Note: the PDK is modified. The flow below ran on IHP SG13G2 with a modified .lib file, in which the cells' delays, pin capacitances and power were randomly rescaled. The results are therefore not those of the original IHP SG13G2. The other PDK files (.lef, .gds, wire RC) are unchanged.

$ cat config.mk
export PLATFORM = ihp-sg13g2
export DESIGN_NAME = snake_input_ctrl
export DESIGN_NICKNAME = d
export VERILOG_FILES = /design/src/rtl/snake_pkg.sv /design/src/rtl/snake_btn_debounce.sv /design/src/rtl/snake_input_ctrl.sv
export SDC_FILE = /design/constraint.sdc
export NUM_CORES = 1
export LEC_CHECK = 0
export ABC_CLOCK_PERIOD_IN_PS = 2600
export BUFFER_PORTS_ARGS = -buffer_cell sg13g2_buf_2
export CAP_MARGIN = 0
export CORE_MARGIN = 22
export CORE_UTILIZATION = 61
export CTS_CLUSTER_SIZE = 7
export DETAILED_ROUTE_END_ITERATION = 8
export LIB_FILES = /design/modified/sg13g2_stdcell_typ_1p20V_25C.lib
export PLACE_DENSITY = 0.82
export SETUP_SLACK_MARGIN = 0.15
export SLEW_MARGIN = 30
export SYNTH_ARGS = -nofsm -noshare
export SYNTH_HDL_FRONTEND = slang
export SYNTH_SLANG_ARGS = --single-unit
$ cat constraint.sdc
create_clock -name clk -period 2.6 [get_ports clk]
set_input_delay 0.26 -clock clk [delete_from_list [all_inputs] [get_ports clk]]
set_output_delay 0.26 -clock clk [all_outputs]
set_load 0.1 [all_outputs]
$ cat src/rtl/snake_pkg.sv
// Shared turn encoding and default timing for the snake input path and game core.
// Pure types/constants; no latency, no flow control.
package snake_pkg;

    typedef enum logic [1:0] {
        TURN_NONE  = 2'd0,
        TURN_RIGHT = 2'd1,
        TURN_LEFT  = 2'd2
    } turn_t;

    localparam int                DEB_W               = 20;
    localparam logic [24:0]       STEP_CYCLES_DEF     = 25'd16777216;
    localparam logic [DEB_W-1:0]  DEBOUNCE_CYCLES_DEF = 20'd500000;

    // First press in a window wins; a tie between both buttons is dropped.
    function automatic turn_t next_turn(input turn_t cur, input logic right, input logic left);
        next_turn = cur;
        if (cur == TURN_NONE) begin
            if (right && !left) begin
                next_turn = TURN_RIGHT;
            end else if (left && !right) begin
                next_turn = TURN_LEFT;
            end
        end
    endfunction

endpackage

$ cat src/rtl/snake_btn_debounce.sv
// Synchronises and debounces one active-low raw button; pulses press on a debounced fall.
// Latency: 2 sync + DEBOUNCE_CYCLES stable samples; no backpressure, free-running.
module snake_btn_debounce
    import snake_pkg::*;
#(
    parameter logic [DEB_W-1:0] DEBOUNCE_CYCLES = DEBOUNCE_CYCLES_DEF
) (
    input  logic clk,
    input  logic rst,
    input  logic btn,
    output logic press
);

    localparam logic [DEB_W-1:0] DEB_LAST = DEBOUNCE_CYCLES - DEB_W'(1);

    logic             sync_q1;
    logic             sync_q2;
    logic             level;
    logic [DEB_W-1:0] cnt;

    always_ff @(posedge clk) begin
        if (rst) begin
            sync_q1 <= 1'b1;
            sync_q2 <= 1'b1;
            level   <= 1'b1;
            cnt     <= '0;
            press   <= 1'b0;
        end else begin
            sync_q1 <= btn;
            sync_q2 <= sync_q1;
            press   <= 1'b0;
            if (sync_q2 != level) begin
                if (cnt == DEB_LAST) begin
                    level <= sync_q2;
                    cnt   <= '0;
                    // Only the released->pressed transition is an event.
                    press <= ~sync_q2;
                end else begin
                    cnt <= cnt + DEB_W'(1);
                end
            end else begin
                cnt <= '0;
            end
        end
    end

endmodule

$ cat src/rtl/snake_input_ctrl.sv
// Button conditioning, game step tick and one-turn-per-step latch for the snake core.
// Press->pending 2+DEBOUNCE_CYCLES+1 cycles; turn_* valid the cycle after step_pulse; no backpressure.
module snake_input_ctrl
    import snake_pkg::*;
#(
    parameter int               CNT_W           = 25,
    parameter logic [CNT_W-1:0] STEP_CYCLES     = CNT_W'(STEP_CYCLES_DEF),
    parameter logic [DEB_W-1:0] DEBOUNCE_CYCLES = DEBOUNCE_CYCLES_DEF
) (
    input  logic clk,
    input  logic rst,
    input  logic bt0,
    input  logic bt1,
    input  logic enable,
    output logic step_pulse,
    output logic turn_right,
    output logic turn_left,
    output logic pending
);

    localparam logic [CNT_W-1:0] STEP_LAST = STEP_CYCLES - CNT_W'(1);

    logic             right_evt;
    logic             left_evt;
    logic [CNT_W-1:0] step_cnt;
    turn_t            turn_state;

    snake_btn_debounce #(.DEBOUNCE_CYCLES(DEBOUNCE_CYCLES)) u_db_right (
        .clk   (clk),
        .rst   (rst),
        .btn   (bt0),
        .press (right_evt)
    );

    snake_btn_debounce #(.DEBOUNCE_CYCLES(DEBOUNCE_CYCLES)) u_db_left (
        .clk   (clk),
        .rst   (rst),
        .btn   (bt1),
        .press (left_evt)
    );

    // Holding at 0 while disabled makes the first tick land a full step after enable rises.
    always_ff @(posedge clk) begin
        if (rst || !enable) begin
            step_cnt <= '0;
        end else if (step_cnt == STEP_LAST) begin
            step_cnt <= '0;
        end else begin
            step_cnt <= step_cnt + CNT_W'(1);
        end
    end

    assign step_pulse = enable && (step_cnt == STEP_LAST);

    always_ff @(posedge clk) begin
        if (rst || !enable) begin
            turn_state <= TURN_NONE;
            turn_right <= 1'b0;
            turn_left  <= 1'b0;
        end else if (step_pulse) begin
            turn_right <= (turn_state == TURN_RIGHT);
            turn_left  <= (turn_state == TURN_LEFT);
            // An event coincident with the tick belongs to the window that is opening.
            turn_state <= next_turn(TURN_NONE, right_evt, left_evt);
        end else begin
            turn_state <= next_turn(turn_state, right_evt, left_evt);
        end
    end

    assign pending = (turn_state != TURN_NONE);

endmodule

$ cat ihp-sg13g2_excerpts/config.mk
# Excerpt of ihp-sg13g2/config.mk
# The design's config.mk overrides what is set with ?=.
export DONT_USE_CELLS += \
sg13g2_lgcp_1 \
sg13g2_sighold \
sg13g2_slgcp_1 \
sg13g2_dfrbp_2
export IO_PLACER_V ?= Metal2
export IO_PLACER_H ?= Metal3
export CORE_MARGIN ?= 17.5
export PLACE_DENSITY ?= 0.65
export MIN_ROUTING_LAYER    ?= Metal2
export MAX_ROUTING_LAYER    ?= Metal5
$ cat ihp-sg13g2_excerpts/tech.lef
# Excerpt of ihp-sg13g2/lef/sg13g2_tech.lef
LAYER Metal2
  TYPE ROUTING ;
  DIRECTION VERTICAL ;
  PITCH 0.48 ;
  WIDTH 0.20 ;
END Metal2
LAYER Metal3
  TYPE ROUTING ;
  DIRECTION HORIZONTAL ;
  PITCH 0.42 ;
  WIDTH 0.20 ;
END Metal3
LAYER Metal4
  TYPE ROUTING ;
  DIRECTION VERTICAL ;
  PITCH 0.48 ;
  WIDTH 0.20 ;
END Metal4
LAYER Metal5
  TYPE ROUTING ;
  DIRECTION HORIZONTAL ;
  PITCH 0.42 ;
  WIDTH 0.20 ;
END Metal5
# Excerpt of ihp-sg13g2/lef/sg13g2_stdcell.lef
SITE CoreSite
  CLASS CORE ;
  SIZE 0.48 BY 3.78 ;
END CoreSite
$ cat ihp-sg13g2_excerpts/setRC.tcl
# Excerpt of ihp-sg13g2/setRC.tcl
# Resistance in kohm and capacitance in pF, per um of wire. Final timing uses extracted values instead.
set_layer_rc -layer Metal2 -resistance 2.53519E-03 -capacitance 1.69121E-04
set_layer_rc -layer Metal3 -resistance 1.54329E-03 -capacitance 1.82832E-04
set_layer_rc -layer Metal4 -resistance 6.31424E-04 -capacitance 1.66454E-04
set_layer_rc -layer Metal5 -resistance 6.84051E-04 -capacitance 8.57431E-05
set_wire_rc -signal -resistance 2.07259E-03 -capacitance 1.73072E-04
set_wire_rc -clock -resistance 2.48603E-03 -capacitance 1.44812E-04
$ cat ihp-sg13g2_excerpts/modified/cells.lib
/* Modified .lib (not the original IHP SG13G2 values) */
/* An excerpt, not the whole library; the values are the modified ones that the flow read. It holds,
   for a selection of cell families, the type with the most instances after synthesis (run 1). Some
   cells of the worst setup path after layout (run 1) are included. Some of that path's arcs have
   their delay table, with only the index points near the path's slews and loads. Further tables are
   examples, with their first few index points only. Everything else is left out. */
/* /design/modified/sg13g2_stdcell_typ_1p20V_25C.lib (modified) */
library (sg13g2_stdcell_typ_1p20V_25C) {
  delay_model : table_lookup;
  capacitive_load_unit (1,pf);
  leakage_power_unit : "1pW";
  time_unit : "1ns";
  voltage_unit : "1V";
  nom_voltage : 1.2;
  power_lut_template (POWER_7x7ds1) {
    variable_1 : input_transition_time;
    variable_2 : total_output_net_capacitance;
  }
  lu_table_template (TIMING_DELAY_7x7ds1) {
    variable_1 : input_net_transition;
    variable_2 : total_output_net_capacitance;
  }
  power_lut_template (passive_POWER_7x1ds1) {
    variable_1 : input_transition_time;
  }
  cell (sg13g2_a21oi_1) {
    area : 9.072;
    cell_leakage_power : 125.925;
    pin (Y) {
      direction : "output";
      function : "!((A1*A2)+B1)";
      timing () {
        related_pin : "A1";
        timing_sense : negative_unate;
        timing_type : combinational;
        cell_rise (TIMING_DELAY_7x7ds1) {
          index_1 ("0.0186, 0.0966, 0.174");
          index_2 ("0.001, 0.0234");
          values ( \
            "0.0567613, 0.216231", \
            "0.0879038, 0.255506", \
            "0.104951, 0.288527" \
          );
        }
      }
    }
    pin (A1) {
      direction : "input";
      capacitance : 0.00217002;
    }
    pin (A2) {
      direction : "input";
      capacitance : 0.00219563;
    }
    pin (B1) {
      direction : "input";
      capacitance : 0.00207237;
    }
  }
  cell (sg13g2_and3_1) {
    area : 12.7008;
    cell_leakage_power : 190.661;
    pin (X) {
      direction : "output";
      function : "(A*B*C)";
      timing () {
        related_pin : "A";
        timing_sense : positive_unate;
        timing_type : combinational;
        cell_rise (TIMING_DELAY_7x7ds1) {
          index_1 ("0.0186, 0.0966, 0.174");
          index_2 ("0.001, 0.0234");
          values ( \
            "0.161821, 0.297914", \
            "0.21906, 0.356072", \
            "0.260728, 0.400504" \
          );
        }
      }
    }
    pin (A) {
      direction : "input";
      capacitance : 0.00200322;
    }
    pin (B) {
      direction : "input";
      capacitance : 0.00198638;
    }
    pin (C) {
      direction : "input";
      capacitance : 0.00199276;
    }
  }
  cell (sg13g2_buf_1) {
    area : 7.2576;
    cell_leakage_power : 115.833;
    pin (X) {
      direction : "output";
      function : "A";
    }
    pin (A) {
      direction : "input";
      capacitance : 0.00221812;
    }
  }
  cell (sg13g2_buf_8) {
    area : 23.5872;
    pin (X) {
      direction : "output";
      function : "A";
      timing () {
        related_pin : "A";
        timing_sense : positive_unate;
        timing_type : combinational;
        cell_rise (TIMING_DELAY_7x7ds1) {
          index_1 ("0.0966, 0.174, 0.3294");
          index_2 ("0.001, 0.1872");
          values ( \
            "0.174242, 0.311913", \
            "0.219993, 0.361316", \
            "0.28615, 0.435774" \
          );
        }
      }
    }
    pin (A) {
      direction : "input";
      capacitance : 0.00839446;
    }
  }
  cell (sg13g2_dfrbpq_1) {
    area : 48.9888;
    cell_leakage_power : 551.357;
    pin (Q) {
      direction : "output";
      function : "IQ";
      timing () {
        related_pin : "CLK";
        timing_sense : non_unate;
        timing_type : rising_edge;
        cell_rise (TIMING_DELAY_7x7ds1) {
          index_1 ("0.0186, 0.0966, 0.174");
          index_2 ("0.001, 0.0234, 0.039");
          values ( \
            "0.248536, 0.352274, 0.421146", \
            "0.308274, 0.412926, 0.481983", \
            "0.349088, 0.453548, 0.522587" \
          );
        }
      }
    }
    pin (CLK) {
      direction : "input";
      capacitance : 0.00207726;
      internal_power () {
        rise_power (passive_POWER_7x1ds1) {
          index_1 ("0.0186, 0.0966");
          values ( \
            "0.00983165, 0.00948784" \
          );
        }
      }
    }
    pin (D) {
      direction : "input";
      capacitance : 0.00106471;
    }
    pin (RESET_B) {
      direction : "input";
      capacitance : 0.00381499;
    }
    ff (IQ,IQN) {
      clear : "RESET_B'";
      clocked_on : "CLK";
      next_state : "D";
    }
  }
  cell (sg13g2_inv_1) {
    area : 5.4432;
    cell_leakage_power : 71.8236;
    pin (Y) {
      direction : "output";
      function : "!(A)";
      timing () {
        related_pin : "A";
        timing_sense : negative_unate;
        timing_type : combinational;
        cell_rise (TIMING_DELAY_7x7ds1) {
          index_1 ("0.0186, 0.0966");
          index_2 ("0.001, 0.0234, 0.039");
          values ( \
            "0.0306414, 0.126496, 0.190924", \
            "0.0593518, 0.189795, 0.25679" \
          );
        }
      }
    }
    pin (A) {
      direction : "input";
      capacitance : 0.00229396;
    }
  }
  cell (sg13g2_mux2_1) {
    area : 18.144;
    cell_leakage_power : 307.924;
    pin (X) {
      direction : "output";
      function : "(!S*A0)+(S*A1)";
      timing () {
        related_pin : "A0";
        timing_sense : positive_unate;
        timing_type : combinational;
        cell_rise (TIMING_DELAY_7x7ds1) {
          index_1 ("0.0186, 0.0966");
          index_2 ("0.001, 0.0234");
          values ( \
            "0.12753, 0.241528", \
            "0.184858, 0.299392" \
          );
        }
      }
    }
    pin (A0) {
      direction : "input";
      capacitance : 0.00225225;
    }
    pin (A1) {
      direction : "input";
      capacitance : 0.00233653;
    }
    pin (S) {
      direction : "input";
      capacitance : 0.00409075;
    }
  }
  cell (sg13g2_nand3_1) {
    area : 9.072;
    cell_leakage_power : 90.6722;
    pin (Y) {
      direction : "output";
      function : "!(A*B*C)";
    }
    pin (A) {
      direction : "input";
      capacitance : 0.00192945;
    }
    pin (B) {
      direction : "input";
      capacitance : 0.00201636;
    }
    pin (C) {
      direction : "input";
      capacitance : 0.00199604;
    }
  }
  cell (sg13g2_nand4_1) {
    area : 10.8864;
    pin (Y) {
      direction : "output";
      function : "!(A*B*C*D)";
      timing () {
        related_pin : "B";
        timing_sense : negative_unate;
        timing_type : combinational;
        cell_fall (TIMING_DELAY_7x7ds1) {
          index_1 ("0.0966, 0.174");
          index_2 ("0.001, 0.0234");
          values ( \
            "0.13012, 0.376842", \
            "0.154818, 0.417537" \
          );
        }
      }
    }
    pin (A) {
      direction : "input";
      capacitance : 0.00192359;
    }
    pin (B) {
      direction : "input";
      capacitance : 0.00201693;
    }
    pin (C) {
      direction : "input";
      capacitance : 0.00202948;
    }
    pin (D) {
      direction : "input";
      capacitance : 0.00200956;
    }
  }
  cell (sg13g2_nor2_1) {
    area : 7.2576;
    cell_leakage_power : 76.2896;
    pin (Y) {
      direction : "output";
      function : "!(A+B)";
      timing () {
        related_pin : "A";
        timing_sense : negative_unate;
        timing_type : combinational;
        cell_rise (TIMING_DELAY_7x7ds1) {
          index_1 ("0.0186, 0.0966, 0.174");
          index_2 ("0.001, 0.0234");
          values ( \
            "0.0478206, 0.197125", \
            "0.0747961, 0.232606", \
            "0.0894535, 0.263563" \
          );
        }
      }
      internal_power () {
        related_pin : "B";
        rise_power (POWER_7x7ds1) {
          index_1 ("0.0186, 0.0966");
          index_2 ("0.001, 0.0234, 0.039");
          values ( \
            "0.00199674, 0.00237021, 0.00237245", \
            "0.00192217, 0.00214379, 0.00217554" \
          );
        }
      }
    }
    pin (A) {
      direction : "input";
      capacitance : 0.0026758;
    }
    pin (B) {
      direction : "input";
      capacitance : 0.00256877;
    }
  }
  cell (sg13g2_o21ai_1) {
    area : 9.072;
    cell_leakage_power : 150.702;
    pin (Y) {
      direction : "output";
      function : "!((A1+A2)*B1)";
      timing () {
        related_pin : "A1";
        timing_sense : negative_unate;
        timing_type : combinational;
        cell_rise (TIMING_DELAY_7x7ds1) {
          index_1 ("0.0186, 0.0966, 0.174");
          index_2 ("0.001, 0.0234, 0.039");
          values ( \
            "0.114967, 0.384638, 0.569292", \
            "0.163999, 0.440375, 0.625516", \
            "0.19588, 0.488076, 0.673894" \
          );
        }
      }
    }
    pin (A1) {
      direction : "input";
      capacitance : 0.00266352;
    }
    pin (A2) {
      direction : "input";
      capacitance : 0.00263907;
    }
    pin (B1) {
      direction : "input";
      capacitance : 0.00253561;
    }
  }
  cell (sg13g2_or2_1) {
    area : 9.072;
    cell_leakage_power : 103.406;
    pin (X) {
      direction : "output";
      function : "(A+B)";
    }
    pin (A) {
      direction : "input";
      capacitance : 0.00219719;
    }
    pin (B) {
      direction : "input";
      capacitance : 0.00204444;
    }
  }
  cell (sg13g2_or4_2) {
    area : 16.3296;
    pin (X) {
      direction : "output";
      function : "(A+B+C+D)";
      timing () {
        related_pin : "A";
        timing_sense : positive_unate;
        timing_type : combinational;
        cell_fall (TIMING_DELAY_7x7ds1) {
          index_1 ("0.174, 0.3294");
          index_2 ("0.001, 0.0468");
          values ( \
            "0.319012, 0.440307", \
            "0.354496, 0.477514" \
          );
        }
      }
    }
    pin (A) {
      direction : "input";
      capacitance : 0.00228545;
    }
    pin (B) {
      direction : "input";
      capacitance : 0.00222067;
    }
    pin (C) {
      direction : "input";
      capacitance : 0.00219251;
    }
    pin (D) {
      direction : "input";
      capacitance : 0.00211647;
    }
  }
  cell (sg13g2_tiehi) {
    area : 7.2576;
    cell_leakage_power : 81.2925;
    pin (L_HI) {
      direction : "output";
      function : "1";
    }
  }
  cell (sg13g2_xor2_1) {
    area : 14.5152;
    cell_leakage_power : 184.817;
    pin (X) {
      direction : "output";
      function : "(A^B)";
      timing () {
        related_pin : "A";
        timing_sense : non_unate;
        timing_type : combinational;
        cell_rise (TIMING_DELAY_7x7ds1) {
          index_1 ("0.0186, 0.0966");
          index_2 ("0.001, 0.0234");
          values ( \
            "0.0857403, 0.278374", \
            "0.127516, 0.3267" \
          );
        }
      }
      internal_power () {
        related_pin : "B";
        rise_power (POWER_7x7ds1) {
          index_1 ("0.0186, 0.0966");
          index_2 ("0.001, 0.0234");
          values ( \
            "0.00534352, 0.00502866", \
            "0.00481949, 0.00477774" \
          );
        }
      }
    }
    pin (A) {
      direction : "input";
      capacitance : 0.00471112;
    }
    pin (B) {
      direction : "input";
      capacitance : 0.0042112;
    }
  }
}
(results with the modified .lib)
* Word-level counts from Yosys, hierarchy flattened
Cells that the tools add are included.
** Operators by class
- Multiply operators :: 0
- Bitwise logic cells :: 6
- Reduce and logical (&&, ||, !) cells :: 19
- $add $sub $neg :: 3
- Shift operators :: 0
- Equal/unequal tests :: 7
- Muxes and demuxes :: 6
- Order comparisons :: 0
- Div/mod/pow operators :: 0
** Operators by type and width (number)
- 20-bit by 1-bit adder with 20-bit output (second input constant) :: 2
- 20-bit by 19-bit == test with 1-bit output (second input constant) :: 2
- 25-bit by 1-bit adder with 25-bit output (second input constant) :: 1
- 25-bit by 24-bit == test with 1-bit output (second input constant) :: 1
- 2-bit 2-to-1 mux :: 6
- 3-bit OR reduction :: 4
- 1-bit NOT :: 6
- 2-bit AND reduction :: 3
- 2-bit nonzero test :: 2
- 1-bit logical AND :: 3
- 1-bit logical NOT :: 3
- 3-bit nonzero test :: 1
- 2-bit by 1-bit == test with 1-bit output (second input constant) :: 1
- 2-bit == test (second input constant) :: 1
- 2-bit logical NOT :: 1
- 1-bit != test :: 2
- 2-bit OR reduction :: 1
- 1-bit logical OR :: 1
** Storage, ports and cells
- Register bits :: 77
- Memory bits (writable) :: 0
- Latch bits :: 0
- Memories kept :: 0
- Bits in read-only memories :: 0
- Logic and storage cells :: 55
- Input bits :: 5

* Longest topological paths before layout
Gate-level depths: netlist (run 1).
- Depth in word-level cells :: 6
- Gate-level depth with buffers :: 8
- Depth with buffers taken out :: 5

* Modules after synthesis
Synthesis (run 1) repeated with hierarchy kept, for this count alone.
** Second synthesis, totals
- Cells, all modules :: 366
- Area total of the unflattened synthesis :: 6822.1 µm²
** By module, submodules not included
- snake_btn_debounce :: area an instance 2079.3 µm², instances 2, cells an instance 106
- snake_input_ctrl :: area an instance 2663.5 µm², instances 1, cells an instance 154

* Least setup slack after synthesis (run 1)
No wires, ideal clock.
- Kind :: reg2out
- Start point :: register step_cnt[0]
- End point :: output step_pulse
- Setup slack :: 651 ps
- Stages on the path, launching flop included :: 5
- Data required time :: 2340 ps
- Arrival time :: 1689 ps
- Buffers on the path :: 1
- Path through :: dfrbpq_1 > nand4_1 > buf_4 > or4_2 > nor2_1
** Between the ends
- Word-level cells in the longest chain between the ends :: 2
** RTL lines
- from (decl) :: line snake_input_ctrl.sv:25 : logic [CNT_W-1:0] step_cnt;
- from (signal assigned) :: line snake_input_ctrl.sv:49 : step_cnt <= step_cnt + CNT_W'(1);
- 25-bit by 24-bit == test with 1-bit output :: line snake_input_ctrl.sv:53 : assign step_pulse = enable && (step_cnt == STEP_LAST);
- 1-bit logical AND :: line snake_input_ctrl.sv:53
- to (decl) :: line snake_input_ctrl.sv:15 : output logic step_pulse,
No other way between the ends.

* Final worst setup path (run 1)
- Start point :: register step_cnt[1]
- End point :: output step_pulse
Same word-level chain as after synthesis.

* Use of the excerpt's cells after synthesis (run 1)
** Instances and area
- dfrbpq_1 :: number 77, area 3772.1 µm²
- nor2_1 :: number 75, area 544.3 µm²
- xor2_1 :: number 36, area 522.5 µm²
- nand3_1 :: number 22, area 199.6 µm²
- nand4_1 :: number 19, area 206.8 µm²
- inv_1 :: number 14, area 76.2 µm²
- or2_1 :: number 9, area 81.6 µm²
- buf_1 :: number 6, area 43.5 µm²
- a21oi_1 :: number 5, area 45.4 µm²
- buf_8 :: number 4, area 94.3 µm²
- and3_1 :: number 4, area 50.8 µm²
- mux2_1 :: number 2, area 36.3 µm²
- o21ai_1 :: number 2, area 18.1 µm²
- or4_2 :: number 1, area 16.3 µm²
- tiehi :: number 1, area 7.3 µm²
- types not in the excerpt (14) :: number 89, area 976.1 µm²
- total :: number 366, area 6691.5 µm²

* Slew, load and delay along the final worst setup path (run 1)
Loads are pin plus wire capacitance. Wire resistance can move a delay away from a plain table lookup.
** Launch
- Kind :: reg2out
- Clock arrival at the launching flip-flop :: 0.6702 ns
** Arc by arc
- dfrbpq_1 :: arc CLK to Q, edge in and out rise to rise, wire delay to the input 0.0000 ns, input transition 0.0721 ns, fanout 4, load capacitance 0.0162 pF, arc delay 0.3601 ns
- nand4_1 :: arc B to Y, edge in and out rise to fall, wire delay to the input 0.0002 ns, input transition 0.1173 ns, fanout 2, load capacitance 0.0088 pF, arc delay 0.2237 ns
- or4_2 :: arc A to X, edge in and out fall to fall, wire delay to the input 0.0001 ns, input transition 0.1806 ns, fanout 3, load capacitance 0.0167 pF, arc delay 0.3620 ns
- nor2_1 :: arc A to Y, edge in and out fall to rise, wire delay to the input 0.0003 ns, input transition 0.0846 ns, fanout 1, load capacitance 0.0119 pF, arc delay 0.1469 ns
- buf_8 :: arc A to X, edge in and out rise to rise, wire delay to the input 0.0002 ns, input transition 0.1362 ns, fanout 1, load capacitance 0.1035 pF, arc delay 0.2730 ns
** At the end point
- Arrival time :: 2.0391 ns
- Data required time :: 2.3400 ns
- Setup slack :: 0.3009 ns

(results with the modified .lib)
==> results of run 1 <==
## report_power, final
part           switching, mW  internal (mW)  total (mW)
logic                 0.0204         0.0122      0.0326
registers            0.00212           1.40        1.41
clock network          0.263          0.559       0.822
total                  0.286           1.98        2.26
## how the worst max path moves through the flow
stage	end	cells after the start
detailed placement	u_db_left.cnt[12]	6
finish	step_pulse	4
global placement	u_db_left.cnt[10]	6
CTS	step_pulse	4
floorplan	step_pulse	4
global route	step_pulse	4
## metal layers
| layer | vias to the layer above | global-route usage, % | part of all wire, % |
|---|---|---|---|
| Metal1 | 1424 | - | - |
| Metal2 | 1107 | 16.2 | 57 |
| Metal3 | 63 | 8.26 | 39 |
| Metal4 | 0 | 0.0424 | 3.2 |
| Metal5 | - | 0 | 0 |
## metrics by stage
stage / std cells / area, µm² / power [mW]
2_1_floorplan: 442 / 7240 / 1.46
3_3_place_gp: 447 / 7220 / 1.46
3_5_place_dp: 447 / 7220 / 1.46
4_1_cts: 475 / 7750 / 2.28
5_1_grt: 482 / 7810 / 2.33
6_report: 482 / 7810 / 2.26
## cell type report
class / instances / area, µm²
clock buffers: 20 / 414
fillers: 478 / 2860
inverters: 14 / 76.2
multi-input cells: 261 / 2670
flip-flops and latches: 77 / 3770
tie cells: 77 / 559
repair buffers: 33 / 327
## sequential cells by signal (all words and copies together) (netlist names)
register / cells
u_db_right.sync_q1: 1
turn_left: 1
u_db_right.press: 1
u_db_left.cnt: 20
u_db_left.sync_q2: 1
u_db_left.press: 1
turn_right: 1
turn_state: 2
u_db_right.level: 1
step_cnt: 25
u_db_left.sync_q1: 1
u_db_right.sync_q2: 1
u_db_right.cnt: 20
u_db_left.level: 1
## cell families (layout without fill, tap and decap cells)
| logic type | count (synthesis) | in the layout | synth area share, % |
|---|---|---|---|
| AO/OA/AOI/OAI | 7 | 7 | 0.949 |
| XOR/XNOR | 63 | 63 | 13.7 |
| other | 1 | 77 | 0.108 |
| buffers and inverters | 27 | 67 | 3.69 |
| flip-flops | 77 | 77 | 56.4 |
| multiplexers | 2 | 2 | 0.542 |
| AND/OR/NAND/NOR | 189 | 189 | 24.7 |
## placed cells by master, fill, tap and decap left out, types with 14 or more instances in the layout
master	instances
buf_8	17
xor2_1	36
dfrbpq_1	76
nand3_1	22
tiehi	77
nor2_1	75
nand4_1	19
nand2_1	21
buf_1	20
inv_1	14
xnor2_1	27
## critical path, stage by stage (launching register included)
cell and delay (ps):
dfrbpq_1 360, nand4_1 220, or4_2 360, nor2_1 150
buf_8 270
## repair_timing
action	in CTS	in global routing
setup buffers	2	7
setup endpoints to repair	1	17
hold buffers	6	0
pin swaps	2	5
gates resized for setup	1	4
endpoints found under the hold margin	13	0
==> impl_metrics.csv, run 1 <==
group,metric,value,unit
worst_setup_path,crit_fanout,4,
worst_setup_path,worstReg2RegStart,"step_cnt[1]",
synthesis,synth.most_common_cell,"dfrbpq_1",
detailed_routing,ant_nets,0,
sta,fin_crit,2300,ps
synthesis,syn_area_per_cell,18.3,µm²
sta,worstMarginPinSlew,558,ps
clock_tree,clock_latency,680,ps
detailed_routing,route.vias.total,2594,
pwr,powerDensity,289,nW/µm²
global_route,antenna_found_initial,0,
floorplan,nWellTaps,0,
detailed_routing,drt_first_pass_iters,4,
clock_tree,clock-sinks,77,
synthesis,ys_seq_elements,77,
worst_setup_path,r2r_slack,390,ps
worst_setup_path,end_kind,"output port",
min_path,min_to,"u_db_left.sync_q2",
floorplan,die_w,149,µm
floorplan,initial_core_util,62.7,%
synthesis,yosysTopAreaCell,"dfrbpq_1",
synthesis,yosysUniqueCellTypes,29,
sta,drv_slew,0,
synthesis,synth_area_leaders,"dfrbpq_1 56%, nor2_1 8.1%, xor2_1 7.8%",
synthesis,ys_warn_count,1,
sta,timing.final.ws_setup,301,ps
worst_setup_path,crit_type,"reg2out",
min_path,whs_path_depth,1,
clock_tree,htreeDepth,4,
min_path,hp-start,"u_db_left.sync_q1",
sta,setup-tns-final,0,ps
pwr,power_leakage,270,nW
clock_tree,clockRootBuffer,"buf_4",
sta,setup_violations,0,
sta,rsz0062_at_grt,"no",
worst_setup_path,r2r-end,"step_cnt[8]",
floorplan,die_area,22100,µm²
floorplan,coreArea,10700,µm²
worst_setup_path,worstPathRequired,2340,ps
global_route,grt_pass1_wl,14.6,mm
sta,skew,9.68,ps
synthesis,synthTopCellsByCount,"77 x dfrbpq_1, 75 x nor2_1, 36 x xor2_1, 27 x xnor2_1, 22 x nand3_1",
floorplan,core.rowCount,27,
sta,max_freq,435,MHz
global_route,grt_overflow,0,
detailed_routing,vias_per_cell,5.38,
cells_and_area,n_antenna_cell,0,
sta,slew_headroom,77.8,%
worst_setup_path,reg2reg_depth,7,
detailed_routing,wirelength,8.70,mm
sta,drv_fanout,1,
floorplan,die_h,149,µm
clock_tree,cts.clk_slew.worst_paths,70,ps
sta,finalCritPeriodShare,88.4,%
synthesis,synthCells,366,
placement,dp_hpwl,6.26,mm
synthesis,synth_top_area_share,56.4,%
cells_and_area,drive_gt1_share,6.64,%
min_path,worstHoldPathType,"reg2reg",
detailed_routing,post_drt_wl_per_cell,18.0,µm
sta,hold_ws,434,ps
outcome,outcome,"complete, but fails checks",
global_route,grt_pass1_vias,2601,
clock_tree,cts_buffer_depth,2,
global_route,grt_usage,5.87,%
detailed_routing,drt_iter0_drc,196,
detailed_routing,dr_wl_metal4,281,µm
detailed_routing,wl_metal2,4.99,mm
global_route,grt_max_degree,17,
floorplan,io_pins,9,
clock_tree,cts_made_buffers,17,
detailed_routing,remaining_drc_errors,0,
synthesis,ys.flop_type,"dfrbpq_1",
worst_setup_path,arrival,2040,ps
placement,dp_slack,286,ps
placement,gp_congestion,0.465,
cells_and_area,final_util,73.2,%
placement,portBuffers,8,
worst_setup_path,start_kind,"flop",
job,drv_cap,0,
worst_setup_path,startpoint,"step_cnt[1]",
cells_and_area,nNetsFinal,486,
synthesis,yosysSeqAreaShare,56.4,%
pwr,vdd_drop_max,3910,µV
sta,hold_viol_final,0,
clock_tree,tritoncts,"built",
synthesis,syn_area,6690,µm²
cells_and_area,syn_to_final_growth,16.8,%
outcome,failed_checks,"max-fanout violations",
detailed_routing,wl_metal3,3.43,mm
Note: power is estimated with default switching activity, not from simulation.
==> run 2: changes to the inputs <==
- BUFFER_PORTS_ARGS: -buffer_cell sg13g2_buf_2 -> default
- CORE_UTILIZATION: 61 -> 62
- DONT_BUFFER_PORTS: default -> 1
- HOLD_SLACK_MARGIN: default -> 0.1
(results with the modified .lib)
==> run 2 against run 1 <==
Effect of this change: the flow still finishes with violations (max-fanout violations); sequential power hardly changed; highest routed layer unchanged; global-route usage rose by 0.064 points; via count is 4.8% lower; power is 0.21% lower; worst hold slack lost 43 ps; core utilization decreased by 0.66 points; worst setup slack improved by 25 ps; critical path depth unchanged; fmax up 1.1%; final cell count shrank 3.1%; clock power is essentially flat; flip-flop and latch count unchanged.
==> impl_metrics.csv, run 2 (synthesis results as in run 1) <==
group,metric,value,unit
floorplan,die_w,148,µm
sta,hold_viol_final,0,
min_path,worstHoldPathType,"in2reg",
clock_tree,clock-sinks,77,
detailed_routing,route.vias.total,2470,
global_route,grt_usage,5.94,%
placement,gp_congestion,0.469,
clock_tree,tritoncts,"built",
clock_tree,clockRootBuffer,"buf_4",
clock_tree,cts_made_buffers,17,
cells_and_area,layout_common_cells,"77 x dfrbpq_1, 77 x tiehi, 75 x nor2_1",
worst_setup_path,crit_fanout,3,
floorplan,initial_core_util,63.2,%
detailed_routing,wirelength,8.49,mm
worst_setup_path,crit_type,"reg2out",
placement,dp_hpwl,6.12,mm
sta,slew_headroom,72.6,%
sta,setup_violations,0,
worst_setup_path,start_kind,"flop",
global_route,antenna_found_initial,0,
outcome,outcome,"complete, but fails checks",
placement,dp_slack,409,ps
cells_and_area,top_register,"step_cnt",
sta,fin_crit,2270,ps
sta,max_freq,440,MHz
cells_and_area,reg.largest.list,"step_cnt (25), u_db_left.cnt (20), u_db_right.cnt (20)",
worst_setup_path,path_depth,4,
clock_tree,cts.clk_slew.worst_paths,70,ps
detailed_routing,ant_nets,0,
cells_and_area,syn_to_final_growth,14.7,%
pwr,power_leakage,272,nW
global_route,grt_pass1_wl,14.7,mm
floorplan,die_h,148,µm
detailed_routing,remaining_drc_errors,0,
job,drv_cap,0,
sta,timing.final.ws_setup,326,ps
worst_setup_path,reg2reg_depth,7,
sta,worstMarginPinSlew,687,ps
min_path,whs_path_depth,2,
sta,setup-tns-final,0,ps
cells_and_area,drive_gt1_share,5.14,%
detailed_routing,vias_per_cell,5.29,
placement,portBuffers,0,
worst_setup_path,crit_family,"simple AND/OR/NAND/NOR gates",
cells_and_area,n_antenna_cell,0,
floorplan,coreArea,10600,µm²
floorplan,io_pins,9,
cells_and_area,final_cells,467,
sta,drv_slew,0,
sta,drv_fanout,1,
pwr,powerDensity,294,nW/µm²
pwr,vdd_drop_max,2260,µV
detailed_routing,drt_first_pass_iters,6,
floorplan,die_area,21900,µm²
sta,finalCritPeriodShare,87.5,%
cells_and_area,nNetsFinal,471,
pwr,p_total,2.26,mW
global_route,grt_overflow,0,
clock_tree,clock_latency,680,ps
placement,post-place-cells,439,
global_route,grt_pass1_vias,2626,
detailed_routing,drt_iter0_drc,147,
worst_setup_path,end_kind,"output port",
sta,skew,6.53,ps
worst_setup_path,worstPathRequired,2340,ps
clock_tree,htreeDepth,4,
floorplan,nWellTaps,0,
clock_tree,cts_buffer_depth,2,
global_route,grt_max_degree,17,
cells_and_area,largest_reg_flops,25,
worst_setup_path,arrival,2010,ps
worst_setup_path,worstPathCellList,"nand4_1, or4_2, nor2_1, buf_8",
worst_setup_path,crit_buf_inv,1,
sta,rsz0062_at_grt,"yes",
floorplan,core.rowCount,27,
cells_and_area,final.fill_count,484,
detailed_routing,post_drt_wl_per_cell,18.2,µm
outcome,failed_checks,"max-fanout violations",
worst_setup_path,cp_slowest_cell,"dfrbpq_1",
worst_setup_path,cp_slowest_stage_delay,360,ps
-- run 2: metrics by stage --
step	util (%)	hold slack, ps	area (µm²)
CTS	72.3	367	7650
global route	72.5	339	7670
global placement	67.5	357	7150
floorplan	-	387	7240
finish	72.5	391	7670
detailed placement	67.5	364	7150
-- run 2: final cells by class --
cell class	instances	area, µm²	area share (%)
Multi-Input combinational cell	261	2670	34.7
Sequential cell	77	3770	49.2
Timing Repair Buffer	18	187	2.44
Inverter	14	76.2	0.993
Tie cell	77	559	7.28
Clock buffer	20	414	5.39
-- run 2: layer usage --
layer   up-vias  GRT usage, %  routed length, µm
Metal5        -             0                  0
Metal4        0             0                139
Metal3       29          8.86               3390
Metal2     1052          15.8               4970
Metal1     1389             -                  -
-- run 2: final timing paths --
| path | from | endpoint | slack (ps) |
|---|---|---|---|
| worst min-delay path | bt0 | u_db_right.sync_q1 | 390 |
| worst max register to register | step_cnt[2] | step_cnt[3] | 370 |
| worst min register to register | u_db_right.sync_q1 | u_db_right.sync_q2 | 450 |
| worst max-delay path | step_cnt[2] | step_pulse | 330 |
-- run 2: what timing repair did --
item | 4_1_cts | 5_1_grt
setup endpoints to repair | 1 | 15
hold endpoints to repair | 35 | 0
pin swaps | 2 | 1
setup buffers | 2 | 0
resized for setup | 1 | 3
hold buffers | 4 | 0
-- run 2: where the power goes --
part | total [mW] | switching [mW] | internal (mW)
clock network | 0.822 | 0.263 | 0.559
registers | 1.41 | 0.00212 | 1.40
logic | 0.0282 | 0.0196 | 0.00854
==> run 3: changes to the inputs <==
- CORE_UTILIZATION: 62 -> 35
- PLACE_DENSITY: 0.82 -> default
- TNS_END_PERCENT: default -> 5
(results with the modified .lib)
==> run 3 against run 2 <==
Effect of this change: the flow still finishes with violations (max-fanout violations); critical path depth did not move; flip-flop and latch count did not move; power rose by 0.14%; register-to-register slack improved by 40 ps; final cell count rose by 0.43%; worst setup slack got worse by 27 ps; highest routed layer unchanged; via count rose by 0.93%; count of clock-buffer cells in the layout did not move.
==> impl_metrics.csv, run 3 (synthesis results as in run 1) <==
group,metric,value,unit
pwr,p_total,2.26,mW
clock_tree,clock-sinks,77,
placement,dp_hpwl,6.15,mm
sta,setup-tns-final,0,ps
global_route,grt_overflow,0,
floorplan,nWellTaps,0,
cells_and_area,syn_to_final_growth,15.0,%
global_route,grt_pass1_vias,2658,
sta,slew_headroom,72.5,%
worst_setup_path,worstPathCellList,"nand4_1, or4_2, nor2_1, buf_8",
detailed_routing,remaining_drc_errors,0,
worst_setup_path,crit_type,"reg2out",
worst_setup_path,crit_family,"simple AND/OR/NAND/NOR gates",
placement,gp_congestion,0.489,
placement,dp_slack,362,ps
cells_and_area,n_antenna_cell,0,
pwr,intPower,1.97,mW
sta,setup_violations,0,
floorplan,initial_core_util,35.7,%
global_route,antenna_found_initial,0,
sta,worstMarginPinSlew,690,ps
placement,portBuffers,0,
floorplan,die_area,33200,µm²
pwr,power_leakage,982,nW
worst_setup_path,cp_slowest_stage_delay,360,ps
floorplan,die_h,182,µm
detailed_routing,drt_first_pass_iters,4,
detailed_routing,wirelength,8.57,mm
sta,fin_crit,2300,ps
sta,hold_viol_final,0,
clock_tree,clockRootBuffer,"buf_4",
worst_setup_path,crit_buf_inv,1,
pwr,power.switching,286,µW
detailed_routing,post_drt_wl_per_cell,18.3,µm
pwr,powerDensity,294,nW/µm²
detailed_routing,drt_iter0_drc,72,
job,drv_cap,0,
detailed_routing,route.vias.total,2493,
worst_setup_path,worstPathRequired,2340,ps
cells_and_area,final_util,41.1,%
global_route,grt_usage,3.84,%
detailed_routing,ant_nets,0,
floorplan,core.rowCount,36,
sta,rsz0062_at_grt,"yes",
cells_and_area,reg.largest.list,"step_cnt (25), u_db_left.cnt (20), u_db_right.cnt (20)",
worst_setup_path,end_kind,"output port",
cells_and_area,largest_reg_flops,25,
sta,drv_slew,0,
worst_setup_path,arrival,2040,ps
cells_and_area,layout_common_cells,"77 x dfrbpq_1, 77 x tiehi, 75 x nor2_1",
detailed_routing,wl_metal3,3.66,mm
sta,max_freq,435,MHz
sta,finalCritPeriodShare,88.5,%
sta,skew,3.56,ps
cells_and_area,top_register,"step_cnt",
clock_tree,cts_made_buffers,17,
sta,timing.final.ws_setup,299,ps
cells_and_area,drive_gt1_share,5.33,%
pwr,combPwrFrac,1.2,%
detailed_routing,dr_wl_metal4,231,µm
worst_setup_path,cp_slowest_cell,"dfrbpq_1",
cells_and_area,nNetsFinal,473,
sta,drv_fanout,1,
floorplan,io_pins,9,
worst_setup_path,start_kind,"flop",
clock_tree,cts_buffer_depth,2,
clock_tree,tritoncts,"built",
pwr,seqPwrFrac,62.2,%
min_path,worstHoldPathType,"in2reg",
global_route,grt_max_degree,17,
outcome,outcome,"complete, but fails checks",
outcome,failed_checks,"max-fanout violations",
detailed_routing,wl_metal2,4.68,mm
clock_tree,cts.clk_slew.worst_paths,70,ps
detailed_routing,vias_per_cell,5.32,
floorplan,die_w,182,µm
worst_setup_path,crit_fanout,5,
floorplan,coreArea,18700,µm²
clock_tree,htreeDepth,4,
pwr,sw_frac_of_total,12.7,%
global_route,grt_pass1_wl,14.7,mm
pwr,pwr-share-clk,36.5,%
pwr,vdd_drop_max,3340,µV
clock_tree,clock_latency,680,ps
[run 3: area by class of cell]
type / instances / area [µm²]
repair buffers: 20 / 201
inverters: 14 / 76.2
flip-flops and latches: 77 / 3770
tie cells: 77 / 559
clock buffers: 20 / 414
fillers: 1131 / 11000
multi-input cells: 261 / 2680
[run 3: per-stage QoR]
step | cell area (µm²) | hold slack, ps | std cells
after floorplan | 7240 | 387 | 442
after global placement | 7150 | 363 | 439
after detailed placement | 7150 | 364 | 439
after CTS | 7650 | 364 | 465
after global routing | 7700 | 337 | 469
final | 7700 | 391 | 469
[run 3: final timing paths]
check        cells past startpoint               start                  to  slack [ps]
max                              4         step_cnt[0]          step_pulse         300
min                              2                 bt1   u_db_left.sync_q1         390
max reg2reg                      6   u_db_right.cnt[0]  u_db_right.cnt[17]         410
min reg2reg                      1  u_db_right.sync_q1  u_db_right.sync_q2         440
[run 3: power groups by stage]
| stage | clock (mW) | sequential [mW] | combinational (mW) |
|---|---|---|---|
| finish | 0.825 | 1.41 | 0.0279 |
| global route | 0.907 | 1.40 | 0.0331 |
| CTS | 0.853 | 1.40 | 0.0261 |
| detailed placement | 0 | 1.44 | 0.0202 |
| global placement | 0 | 1.44 | 0.0199 |
| floorplan | 0 | 1.44 | 0.0215 |
[run 3: repair_timing]
action                                  CTS  global route
hold endpoints to repair                 33             0
cloned                                    0             0
hold buffers                              4             0
pin swaps                                 2             1
setup buffers                             2             2
endpoints found under the setup margin    1            17
resized for setup                         1             3
[run 3: routing by layer]
layer | up-vias | part of all wire (%) | GRT usage [%]
Metal1 | 1389 | - | -
Metal2 | 1064 | 55 | 9.71
Metal3 | 40 | 43 | 5.99
Metal4 | 0 | 2.7 | 0.0950
Metal5 | - | 0 | 0
[run 3: worst reg2reg max path, stage by stage (launching register included)]
cell      delay [ps]
dfrbpq_1         370
nand4_1          310
nor3_1           400
buf_1            400
nand4_1          240
xor2_1           210
nor2_1            80
